**src/rtl/alu_sequencer.sv**
```systemverilog
// Multi-cycle sequencer for a shared external ALU: accepts one instruction at a time,
// drives the ALU, writes back to a small register file and holds the result flags.
//
// state  | meaning
// IDLE   | in_ready high; an instruction is latched on in_valid
// EXEC   | ALU driven (or immediate selected); write-back at the closing edge
// RETIRE | done high; op_count advances at the closing edge
module alu_sequencer #(
    parameter int W    = 4,
    parameter int NREG = 4,
    parameter int AW   = 2
) (
    input  logic          clk,
    input  logic          rst_n,
    input  logic          in_valid,
    output logic          in_ready,
    input  logic          in_load,
    input  logic [2:0]    in_cntl,
    input  logic [AW-1:0] in_rd,
    input  logic [AW-1:0] in_ra,
    input  logic [AW-1:0] in_rb,
    input  logic [W-1:0]  in_imm,
    output logic [W-1:0]  alu_a,
    output logic [W-1:0]  alu_b,
    output logic [2:0]    alu_cntl,
    input  logic [W-1:0]  alu_out,
    input  logic          alu_co,
    input  logic          alu_ovf,
    input  logic          alu_n,
    input  logic          alu_z,
    output logic [W-1:0]  result,
    output logic          flag_n,
    output logic          flag_z,
    output logic          flag_co,
    output logic          flag_ovf,
    output logic          done,
    output logic [7:0]    op_count,
    input  logic [AW-1:0] dbg_addr,
    output logic [W-1:0]  dbg_data
);

    typedef enum logic [1:0] {
        S_IDLE   = 2'd0,
        S_EXEC   = 2'd1,
        S_RETIRE = 2'd2
    } state_t;

    state_t          state_q, state_d;
    logic            load_q, load_d;
    logic [2:0]      cntl_q, cntl_d;
    logic [AW-1:0]   rd_q, rd_d;
    logic [AW-1:0]   ra_q, ra_d;
    logic [AW-1:0]   rb_q, rb_d;
    logic [W-1:0]    imm_q, imm_d;
    logic [W-1:0]    regs_q [NREG];
    logic [W-1:0]    regs_d [NREG];
    logic [W-1:0]    result_q, result_d;
    logic [3:0]      flags_q, flags_d;   // {n, z, co, ovf}
    logic [7:0]      count_q, count_d;

    always_ff @(posedge clk or negedge rst_n) begin
        if (!rst_n) begin
            state_q  <= S_IDLE;
            load_q   <= 1'b0;
            cntl_q   <= '0;
            rd_q     <= '0;
            ra_q     <= '0;
            rb_q     <= '0;
            imm_q    <= '0;
            for (int i = 0; i < NREG; i++) regs_q[i] <= '0;
            result_q <= '0;
            flags_q  <= '0;
            count_q  <= '0;
        end else begin
            state_q  <= state_d;
            load_q   <= load_d;
            cntl_q   <= cntl_d;
            rd_q     <= rd_d;
            ra_q     <= ra_d;
            rb_q     <= rb_d;
            imm_q    <= imm_d;
            regs_q   <= regs_d;
            result_q <= result_d;
            flags_q  <= flags_d;
            count_q  <= count_d;
        end
    end

    always_comb begin
        state_d  = state_q;
        load_d   = load_q;
        cntl_d   = cntl_q;
        rd_d     = rd_q;
        ra_d     = ra_q;
        rb_d     = rb_q;
        imm_d    = imm_q;
        regs_d   = regs_q;
        result_d = result_q;
        flags_d  = flags_q;
        count_d  = count_q;
        in_ready = 1'b0;
        done     = 1'b0;
        alu_a    = '0;
        alu_b    = '0;
        alu_cntl = '0;

        case (state_q)
            S_IDLE: begin
                in_ready = 1'b1;
                if (in_valid) begin
                    load_d  = in_load;
                    cntl_d  = in_cntl;
                    rd_d    = in_rd;
                    ra_d    = in_ra;
                    rb_d    = in_rb;
                    imm_d   = in_imm;
                    state_d = S_EXEC;
                end
            end
            S_EXEC: begin
                // Operands come from regs_q, so rd aliasing ra/rb sees the pre-write value.
                if (load_q) begin
                    regs_d[rd_q] = imm_q;
                    result_d     = imm_q;
                end else begin
                    alu_a        = regs_q[ra_q];
                    alu_b        = regs_q[rb_q];
                    alu_cntl     = cntl_q;
                    regs_d[rd_q] = alu_out;
                    result_d     = alu_out;
                    flags_d      = {alu_n, alu_z, alu_co, alu_ovf};
                end
                state_d = S_RETIRE;
            end
            S_RETIRE: begin
                done    = 1'b1;
                count_d = count_q + 8'd1;
                state_d = S_IDLE;
            end
            default: state_d = S_IDLE;
        endcase
    end

    assign result   = result_q;
    assign flag_n   = flags_q[3];
    assign flag_z   = flags_q[2];
    assign flag_co  = flags_q[1];
    assign flag_ovf = flags_q[0];
    assign op_count = count_q;
    assign dbg_data = regs_q[dbg_addr];

endmodule

```
**config.mk**
```make
export PLATFORM = asap7
export DESIGN_NAME = alu_sequencer
export DESIGN_NICKNAME = d
export VERILOG_FILES = /design/src/rtl/alu_sequencer.sv
export SDC_FILE = /design/constraint.sdc
export NUM_CORES = 1
export LEC_CHECK = 0
export BUFFER_PORTS_ARGS = -buffer_cell BUFx2_ASAP7_75t_R
export CAP_MARGIN = 20
export CORE_ASPECT_RATIO = 2
export CORE_MARGIN = 1
export CORE_UTILIZATION = 60
export CORNER = TC
export DETAILED_ROUTE_END_ITERATION = 16
export GPL_TIMING_DRIVEN = 0
export HOLD_SLACK_MARGIN = 2.0
export PLACE_DENSITY = 0.84
export SLEW_MARGIN = 20
export SYNTH_ARGS = -nofsm -noshare
export SYNTH_HDL_FRONTEND = slang
export SYNTH_SLANG_ARGS = --single-unit
```
**constraint.sdc**
```tcl
# times in ps, capacitances in fF
create_clock -name clk -period 771 [get_ports clk]
set_input_delay 192.75 -clock clk [delete_from_list [all_inputs] [get_ports clk]]
set_output_delay 192.75 -clock clk [all_outputs]
set_load 2 [all_outputs]
```
# After elaboration in Yosys (flattened, before gate mapping)
# Cells that the tools add are included.
dict set report word_totals {
  elab_cells 57
  inputBits 27
  out_inout_bits 33
  regBits 48
}
dict set report classes {
  add_sub_neg 1
  n_mux 25
  n_lt_le_gt_ge 5
  eq_ne 3
  n_bitwise 5
  n_reduce_logical 4
}
# operator count
set ops {}
lappend ops {{4-bit two-way mux} 12}
lappend ops {{16-bit bitwise mux} 2}
lappend ops {{4-bit binary-select mux with 2-bit select} 3}
lappend ops {{16-bit two-way mux} 1}
lappend ops {{3-bit >= comparator (second input constant)} 4}
lappend ops {{2-bit inverter with 3-bit output} 4}
lappend ops {{8-bit by 1-bit adder with 8-bit output (second input constant)} 1}
lappend ops {{4-bit demux with 2-bit select} 1}
lappend ops {{3-bit two-way mux} 2}
lappend ops {{2-bit one-hot mux with 2 select lines} 1}
lappend ops {{2-bit AND reduction} 2}
lappend ops {{3-bit by 1-bit < comparator with 1-bit output (second input constant)} 1}
lappend ops {{2-bit by 1-bit equality test with 1-bit output (second input constant)} 1}
lappend ops {{2-bit equality test (second input constant)} 1}
lappend ops {{2-bit zero test} 1}
lappend ops {{1-bit two-way mux} 2}
lappend ops {{2-bit two-way mux} 1}
lappend ops {{2-bit inequality test (second input constant)} 1}
lappend ops {{1-bit logical AND} 1}
lappend ops {{1-bit inverter} 1}

# Depth between registers and ports, before layout
# Gate-level depths: netlist (run 1).
dict set report depth {
  ltp_word 7
  depth_mapped 5
}

# Worst setup path after synthesis (run 1)
# Ideal clock, no wire load.
dict set report synth_path {
  path_type {input-to-output}
  start {in dbg_addr[1]}
  end {out dbg_data[0]}
  required_ps 578.2
  path_buffers 2
  arrival_time_ps 317.4
  cell_stages 4
  setup_slack_ps 260.8
  path_cell_list {BUFx2 BUFx2 OA211x2 AO21x1}
}
dict set report synth_via {
  elab_chain_len 4
}
# item line_no
set synth_lines {}
lappend synth_lines {{start: declaration} 38} ;# input logic [AW-1:0] dbg_addr,
lappend synth_lines {{2-bit inverter with 3-bit output (not written as such)} 150} ;# assign dbg_data = regs_q[dbg_addr];
lappend synth_lines {{4-bit binary-select mux with 2-bit select} 150}
lappend synth_lines {{4-bit two-way mux (not written as such) (2 in series)} 150}
lappend synth_lines {{end: declaration} 39} ;# output logic [W-1:0] dbg_data
# Every way passes these cells. The select of a mux whose other input is x is not followed.

# Worst setup path after layout (run 1)
dict set report layout_path {
  start {in dbg_addr[1]}
  end {out dbg_data[2]}
}
# The elaborated chain is that of the path after synthesis.

==> flow_metrics.tcl, run 1 <==
set metrics [dict create \
    run_status "finished, final reports clean" \
    firstDrtPassIters 3 \
    path_cells "BUFx2, BUFx2, OA211x2, AO21x1, BUFx2" \
    ys_warn_count 1 \
    fin_skew_ps 3.16 \
    fmax_mhz 1870 \
    initial_core_util_pct 61.5 \
    ioPinCount 60 \
    cts_tree "done" \
    synth_compound_area_share_pct 22.2 \
    synthXorXnorAreaFrac_pct 2.62 \
    cts_made_buffers 5 \
    core_sq_um 61.6 \
    power_density_mw_per_mm2 6820 \
    layout_min_cycle_time_ps 536 \
    place.gp.congestion 0.548 \
    power_leakage_nw 30.8 \
    critPathSlowestCell "OA211x2" \
    synth.distinct_cells 21 \
    grt_setup_unrepaired "false" \
    startpoint "dbg_addr[1]" \
    end_kind "primary output" \
    worstPathMaxFanout 10 \
    drive_gt1_share_pct 37.6 \
    via_per_inst 5.96 \
    drc 0 \
    r2r_start "state_q[0]$_DFFE_PN0P_" \
    diodes 0 \
    final_common_cell "BUFx2" \
    max-slew-margin-rel_pct 34.7 \
    postCtsSetupBuffers 0 \
    multi_input_area_sq_um 16.9 \
    finalSetupViolations 0 \
    cp-start-kind "input port" \
    postCtsHoldBufs 0 \
    slew_viol_final 0 \
    dp_cells 460 \
    ys_ff_latch 48 \
    syn_area_sq_um 37.9 \
    fp.dieH_um 13.2 \
    crit_path_end "dbg_data[2]" \
    grt_usage_pct 9.45 \
    crit_top_cell "BUFx2" \
    required_ps 578 \
    wl_um 764 \
    grt_pass1_vias 2731 \
    cts_root_buffer "BUFx4" \
    grt_remaining_overflow 0 \
    drt-initial-drc-count 96 \
    clock-sinks 48 \
    synth-seq-area-share_pct 48.0 \
    path_delay_family "buffers and inverters" \
    max_stage_delay_ps 38 \
    ir_drop_mv 3.55 \
    tightest_slew_ps 209 \
    tns_ps 0 \
    cap_violations 0 \
    nFillCells 350 \
    most-common-layout-cells "BUFx2 (72), DFFASRHQNx1 (48), TIEHIx1 (48)" \
    clkSlewWorstSetupHoldPaths_ps 25 \
    postRouteAntennaNets 0 \
    cts_resized 0 \
    syn_avg_cell_area_sq_um 0.139 \
    synth_comb_area_leader "compound AO/OA/AOI/OAI gates" \
    route.detailed.wl_per_inst_um 1.63 \
    reg2reg_depth 5 \
    vias 2789 \
    clockBufferDepth 2 \
    die_area_sq_um 101 \
    fin_cells 468 \
    syn-instance-count 273 \
    num_rows 41 \
    cp.arrival_ps 343 \
    finalCritPeriodShare_pct 69.5 \
    grt_max_degree 49 \
    register_area_sq_um 18.2 \
    r2r_setup_slack_ps 511 \
    dp_hpwl_um 612 \
    portBuffers 58 \
    cp.depth 5 \
    insertion_delay_ps 57 \
    grt_pass1_wl_um 1230 \
    crit_type "input port to primary output" \
    h-tree-depth 2 \
    hp-class "flop to flop" \
    fin_nets 412 \
    synthToLayoutAreaGrowth_pct 25.1 \
    r2r-end "flags_q[1]$_DFFE_PN0P_" \
    hold_viol_final 0 \
    path_buf_inv 3 \
    yosys.area_share.simple_pct 19.7 \
    synth_adder_area_share_pct 0 \
    die_x_um 7.62 \
]
[worst min path at each step]
stage / start / to / cells after the start
global placement: op_count[7]$_DFFE_PN0P_ / op_count[7]$_DFFE_PN0P_ / 2
CTS: op_count[7]$_DFFE_PN0P_ / op_count[7]$_DFFE_PN0P_ / 2
global route: op_count[7]$_DFFE_PN0P_ / op_count[7]$_DFFE_PN0P_ / 2
floorplan: regs_q[0]$_DFFE_PN0P_ / regs_q[0]$_DFFE_PN0P_ / 2
finish: op_count[7]$_DFFE_PN0P_ / op_count[7]$_DFFE_PN0P_ / 2
detailed placement: op_count[7]$_DFFE_PN0P_ / op_count[7]$_DFFE_PN0P_ / 2
[report_power, final]
| group | switching (mW) | internal, mW | total, mW | leakage (nW) |
|---|---|---|---|---|
| Clock | 0.0218 | 0.0186 | 0.0404 | 0.972 |
| Combinational | 0.0694 | 0.0777 | 0.147 | 21.4 |
| Sequential | 0.0281 | 0.108 | 0.136 | 8.36 |
[registers in the layout (all words and copies together), names as in the netlist]
| name | cells |
|---|---|
| cntl_q | 3 |
| flags_q | 4 |
| imm_q | 4 |
| load_q | 1 |
| op_count | 8 |
| ra_q | 2 |
| rb_q | 2 |
| rd_q | 2 |
| regs_q | 16 |
| result | 4 |
| state_q | 2 |
[metrics by stage]
step	power (mW)	area [sq um]	hold WS [ps]	setup slack, ps	util [%]
after floorplan	0.249	39.9	69.0	261	-
after global placement	0.281	46.6	66.2	237	75.6
after detailed placement	0.284	46.6	66.2	237	75.6
after CTS	0.323	47.4	65.6	236	77.0
after global routing	0.334	47.4	68.8	232	77.0
final	0.323	47.4	66.0	235	77.0
[logic make-up (layout without fill, tap and decap cells)]
kind of cell           count (synthesis)  count (layout)
AO/OA/AOI/OAI                         84              84
other                                  1              48
XOR/XNOR                               6               6
AND/OR/NAND/NOR                       83              83
flip-flops                            48              48
buffers and inverters                 51             117
[worst min-delay path: cells and delay by family, from the launching register on]
kind,cells,cell delay [ps]
flip-flops,1,56
XOR/XNOR,1,10
buffers and inverters,1,17
[area by class of cell]
type / instances / area share [%]
buffer: 15 / 2.52
clock buffer: 8 / 1.75
inverter: 36 / 3.38
multi-input combinational: 173 / 35.6
sequential: 48 / 38.4
tap: 82 / 5.04
tie: 48 / 4.43
timing repair buffer: 58 / 8.92
[metal layers]
| layer | part of all wire (%) | track usage [%] | wire, um | up-vias |
|---|---|---|---|---|
| M2 | 26 | 15.3 | 200 | 1485 |
| M4 | 9.7 | 3.27 | 74 | 50 |
| M7 | 0 | 0 | 0 | - |
| M3 | 57 | 22.3 | 435 | 183 |
| M1 | - | - | - | 1067 |
| M6 | 0 | 0 | 0 | 0 |
| M5 | 6.9 | 4.69 | 53 | 4 |
[synth_stat cells, drive strengths merged]
library cell   n  area, sq um
NOR2          25         2.19
OA211         20         2.33
OA21          28         2.86
TIEHI          1       0.0437
DFFASRHQN     48         18.2
XNOR2          6        0.991
OAI21          2        0.233
INV           36         1.60
AND3           3        0.262
NAND2         34         3.03
AND2           8        0.700
OR4            9        0.933
OR3            4        0.350
BUF           15         1.20
AO21          34         2.97
Power figures use the tool's default switching activity.
==> run 2, diff against run 1 <==
- CORE_UTILIZATION: 60 -> 56
- PLACE_DENSITY: 0.84 -> 0.79
- clock period: 771 -> 530 ps (I/O delays scaled with it)
==> run 2 against run 1 <==
  * First-iteration DRC count shrank 33%
  * Final cell count increased by 0.21%
  * Sequential power is 44% higher
  * Critical path type is now flop to primary output
  * Design area is 0.25% lower
  * Critical path depth up 1
  * Largest cell class unchanged
  * Largest power group unchanged
  * Sequential share of layout area rose by 0.095 points
==> flow_metrics.tcl, run 2 (same netlist as run 1, synthesis figures left out) <==
set metrics [dict create \
    run_status "finished, final reports clean" \
    critPathSlowestCell "DFFASRHQNx1" \
    postCtsSetupBuffers 0 \
    max_stage_delay_ps 84 \
    dp_cells 462 \
    cap_violations 0 \
    die_x_um 7.82 \
    cts_made_buffers 5 \
    clkSlewWorstSetupHoldPaths_ps 26 \
    power_leakage_nw 30.5 \
    place.gp.congestion 0.538 \
    startpoint "state_q[0]$_DFFE_PN0P_" \
    grt_pass1_wl_um 1220 \
    crit_type "flop to primary output" \
    p_comb_share_pct 46.2 \
    wl_um 749 \
    ir_drop_mv 5.67 \
    clkPwrFrac_pct 11.2 \
    postRouteAntennaNets 0 \
    fp.dieH_um 13.6 \
    nFillCells 409 \
    path_cells "INVx2, NAND2x1, INVx2, NAND2x2, NOR2x1, BUFx2" \
    p_sw_share_pct 37.4 \
    grt_pass1_vias 2627 \
    grt_remaining_overflow 0 \
    drive_gt1_share_pct 37.4 \
    dp_hpwl_um 609 \
    fin_skew_ps 3.53 \
    p_int_mw 0.288 \
    cts_root_buffer "BUFx4" \
    path_delay_family "simple AND/OR/NAND/NOR gates" \
    hold_viol_final 0 \
    via_per_inst 5.65 \
    firstDrtPassIters 3 \
    reg2reg_depth 5 \
    path_buf_inv 3 \
    most-common-layout-cells "BUFx2 (70), DFFASRHQNx1 (48), TIEHIx1 (48)" \
    slew_viol_final 0 \
    drt-m2-wl_um 211 \
    hold_path_depth 2 \
    end_kind "primary output" \
    grt_max_degree 49 \
    cts_tree "done" \
    drt-initial-drc-count 64 \
    route.detailed.wl_per_inst_um 1.60 \
    largest_reg_flops 16 \
    finalSetupViolations 0 \
    num_rows 42 \
    power_switching_mw 0.172 \
    insertion_delay_ps 57 \
    drc 0 \
    hold_start "op_count[7]$_DFFE_PN0P_" \
    final_common_cell "BUFx2" \
    cts_resized 0 \
    initial_core_util_pct 57.8 \
    tns_ps 0 \
    max-slew-margin-rel_pct 37.2 \
    fin_cells 469 \
    fin_nets 412 \
    r2r_start "state_q[0]$_DFFE_PN0P_" \
    crit_top_cell "INVx2" \
    grt_setup_unrepaired "false" \
    required_ps 398 \
    grt_usage_pct 9.26 \
    dr_wl_m3_um 415 \
    ioPinCount 60 \
    vias 2649 \
    routed-wl-m4_um 52 \
    hp-class "flop to flop" \
    layout_min_cycle_time_ps 444 \
    power_density_mw_per_mm2 9740 \
    postCtsHoldBufs 0 \
    seq_power_share_pct 42.7 \
    top_register "regs_q" \
    cp.depth 6 \
    core_sq_um 65.5 \
    fmax_mhz 2250 \
    worstPathMaxFanout 9 \
    cp.arrival_ps 312 \
    clockBufferDepth 2 \
    cp-start-kind "flop" \
    finalCritPeriodShare_pct 83.8 \
    die_area_sq_um 107 \
    clock-sinks 48 \
    portBuffers 58 \
    diodes 0 \
    h-tree-depth 2 \
    tightest_slew_ps 201 \
    synthToLayoutAreaGrowth_pct 24.8 \
]
run 2: cell types whose count changed in the layout (fill, tap and decap cells not counted), sizes merged:
cell	change
BUF	-3
INV	+2
run 2: final cells by class:
cell class	instances	area [sq um]	share of cell area, %
Multi-Input combinational cell	173	16.9	35.6
Tie cell	48	2.10	4.44
Timing Repair Buffer	58	4.23	8.94
Buffer	15	1.20	2.53
Inverter	36	1.60	3.39
Clock buffer	5	0.510	1.08
Sequential cell	48	18.2	38.5
Tap cell	84	2.45	5.18
Clock inverter	2	0.146	0.308
run 2: stage by stage:
step                      total power, mW  hold slack [ps]  utilization, %  cell area [sq um]  worst slack, ps
after global placement              0.410             66.0            71.2               46.6              117
after CTS                           0.463             65.4            72.2               47.3             84.0
final                               0.461             65.0            72.2               47.3             85.7
after global routing                0.478             67.1            72.2               47.3             69.9
after detailed placement            0.412             66.0            71.2               46.6              116
after floorplan                     0.362             69.0               -               39.9              140
run 2: power by group through the flow:
| stage | Combinational, mW | Sequential [mW] | Clock (mW) |
|---|---|---|---|
| 2_1_floorplan | 0.169 | 0.193 | 0 |
| 3_3_place_gp | 0.210 | 0.199 | 0 |
| 3_5_place_dp | 0.213 | 0.200 | 0 |
| 4_1_cts | 0.214 | 0.196 | 0.0523 |
| 5_1_grt | 0.223 | 0.199 | 0.0552 |
| 6_report | 0.213 | 0.196 | 0.0514 |
run 2: worst reg2reg max path: stages (launching register included):
cell and delay (ps):
DFFASRHQNx1 86, INVx2 36, NAND2x1 35, INVx2 25, AND3x1 38, OA21x2 28
run 2: worst paths after layout:
check	end	slack, ps
setup / recovery	alu_cntl[2]	86
hold / removal	op_count[7]$_DFFE_PN0P_	65
setup reg to reg	regs_q[14]$_DFFE_PN0P_	266
hold reg to reg	op_count[7]$_DFFE_PN0P_	65
max in group asynchronous	rb_q[0]$_DFFE_PN0P_	379
min in group asynchronous	op_count[1]$_DFFE_PN0P_	110
run 2: per-layer routing:
metal  up-vias  track usage, %  part of all wire, %
M1        1069               -                    -
M2        1415            15.4                   28
M3         122            21.2                   55
M4          43            2.72                  6.9
M5           0            5.63                  9.1
M6           0               0                    0
M7           -               0                    0
==> run 3, diff against run 2 <==
- CORE_UTILIZATION: 56 -> 50
- PLACE_DENSITY: 0.79 -> 0.75
- clock period: 530 -> 360 ps (I/O delays scaled with it)
==> run 3 against run 2 <==
  * Clock power rose by 67%
  * Sequential cell count stayed put
  * Global-route usage down 0.85 points
  * Final cell count grew 2.3%
  * Register-to-register slack worse by 150 ps
  * Sequential power is 47% higher
  * Critical path type unchanged
  * Hold slack got worse by 15 ps
  * Utilization fell by 7.2 points
  * Via count increased by 1.2%
  * Wire length is 2.3% higher
  * First-iteration DRC count grew 11%
  * Design area up 1.9%
==> flow_metrics.tcl, run 3 (same netlist as run 1, synthesis figures left out) <==
set metrics [dict create \
    fp.dieH_um 14.3 \
    hold_start "in_ra[1]" \
    clock-sinks 48 \
    cts_root_buffer "BUFx4" \
    diodes 0 \
    dp_hpwl_um 614 \
    num_rows 45 \
    via_per_inst 5.59 \
    postRouteAntennaNets 0 \
    slew_viol_final 0 \
    clockBufferDepth 2 \
    synthToLayoutAreaGrowth_pct 27.2 \
    hp-class "input port to flop" \
    top_register "regs_q" \
    portBuffers 58 \
    grt_remaining_overflow 0 \
    ir_drop_mv 2.63 \
    critPathSlowestCell "DFFASRHQNx1" \
    grt_max_degree 49 \
    run_status "finished, final reports clean" \
    most-common-layout-cells "BUFx2 (67), DFFASRHQNx1 (48), TIEHIx1 (48)" \
    wl_um 766 \
    worstPathMaxFanout 10 \
    hold_path_depth 2 \
    power_density_mw_per_mm2 14400 \
    drc 0 \
    p_int_mw 0.440 \
    fin_skew_ps 2.60 \
    path_cells "BUFx6f, AND3x1, BUFx6f, OA21x2, BUFx2" \
    drt-initial-drc-count 71 \
    max_stage_delay_ps 68 \
    finalCritPeriodShare_pct 96.2 \
    route.detailed.wl_per_inst_um 1.60 \
    place_area_sq_um 46.8 \
    grt_usage_pct 8.42 \
    crit_top_cell "BUFx6f" \
    vias 2681 \
    insertion_delay_ps 57 \
    r2r_start "op_count[0]$_DFFE_PN0P_" \
    seq_power_share_pct 41.7 \
    postCtsHoldBufs 0 \
    p_comb_share_pct 45.9 \
    power_switching_mw 0.254 \
    hold_viol_final 0 \
    fmax_mhz 2890 \
    initial_core_util_pct 51.1 \
    cts_made_buffers 5 \
    tns_ps 0 \
    h-tree-depth 2 \
    p_sw_share_pct 36.6 \
    grt_setup_unrepaired "false" \
    die_area_sq_um 117 \
    final_common_cell "BUFx2" \
    place.gp.congestion 0.528 \
    cap_violations 0 \
    r2r-end "op_count[7]$_DFFE_PN0P_" \
    grt_pass1_wl_um 1220 \
    fin_nets 416 \
    final_util_pct 65.0 \
    core_sq_um 74.1 \
    drive_gt1_share_pct 38.5 \
    tightest_slew_ps 204 \
    finalSetupViolations 0 \
    required_ps 270 \
    power_leakage_nw 31.8 \
    path_buf_inv 3 \
    stdcell_area_sq_um 48.2 \
    cp.arrival_ps 256 \
    cp-start-kind "flop" \
    firstDrtPassIters 3 \
    cts_tree "done" \
    totalPowerFinal_mw 0.694 \
    largest_reg_flops 16 \
    max-slew-margin-rel_pct 36.2 \
    die_x_um 8.16 \
    hold_end "ra_q[1]$_DFFE_PN0P_" \
    end_kind "primary output" \
    clkPwrFrac_pct 12.4 \
    reg2reg_depth 4 \
    clkSlewWorstSetupHoldPaths_ps 25 \
    layout_min_cycle_time_ps 346 \
    ioPinCount 60 \
    r2r_setup_slack_ps 115 \
    crit_type "flop to primary output" \
    grt_pass1_vias 2656 \
    path_delay_family "buffers and inverters" \
]
-- run 3: repair_timing --
action                                  4_1_cts  5_1_grt
gates resized for setup                       3        3
endpoints found under the setup margin       11       11
cloned                                        0        0
pin swaps                                     0        2
setup buffers                                 3        3
-- run 3: routing by layer --
| layer | wire (um) | share of wire [%] | GRT usage [%] | vias up |
|---|---|---|---|---|
| M1 | - | - | - | 1075 |
| M2 | 216 | 28 | 13.5 | 1424 |
| M3 | 444 | 58 | 19.9 | 139 |
| M4 | 55 | 7.2 | 2.52 | 43 |
| M5 | 49 | 6.4 | 4.60 | 0 |
| M6 | 0 | 0 | 0 | 0 |
| M7 | 0 | 0 | 0 | - |
-- run 3: layout make-up --
cell class	instances	area, sq um
buffer	13	1.15
timing repair buffer	64	4.75
sequential	48	18.2
tap	90	2.62
fill	416	26.0
inverter	36	1.62
tie	48	2.10
multi-input combinational	173	16.9
clock buffer	8	0.831
-- run 3: power groups by stage --
| stage | logic (mW) | registers, mW | clock network, mW |
|---|---|---|---|
| 4_1_cts | 0.317 | 0.289 | 0.0877 |
| 3_5_place_dp | 0.314 | 0.295 | 0 |
| 6_report | 0.319 | 0.289 | 0.0860 |
| 5_1_grt | 0.334 | 0.293 | 0.0927 |
| 2_1_floorplan | 0.248 | 0.285 | 0 |
| 3_3_place_gp | 0.311 | 0.293 | 0 |
-- run 3: worst max-delay path by stage --
stage                            from     endpoint  slack (ps)  cells past startpoint
6_report       state_q[1]$_DFFE_PN0P_     alu_a[0]          14                      5
5_1_grt        state_q[1]$_DFFE_PN0P_     alu_a[0]           4                      5
4_1_cts           ra_q[0]$_DFFE_PN0P_     alu_a[0]           6                      5
3_5_place_dp   state_q[0]$_DFFE_PN0P_  alu_cntl[2]          22                      6
3_3_place_gp   state_q[0]$_DFFE_PN0P_  alu_cntl[2]          24                      6
2_1_floorplan             dbg_addr[1]  dbg_data[0]          55                      4
-- run 3: stage by stage --
| stage | setup WS, ps | cells | hold WS, ps |
|---|---|---|---|
| 2_1_floorplan | 55.3 | 320 | 68.8 |
| 3_3_place_gp | 24.2 | 468 | 66.7 |
| 3_5_place_dp | 21.5 | 468 | 67.0 |
| 4_1_cts | 6.40 | 477 | 48.3 |
| 5_1_grt | 3.87 | 480 | 45.1 |
| 6_report | 13.8 | 480 | 49.5 |
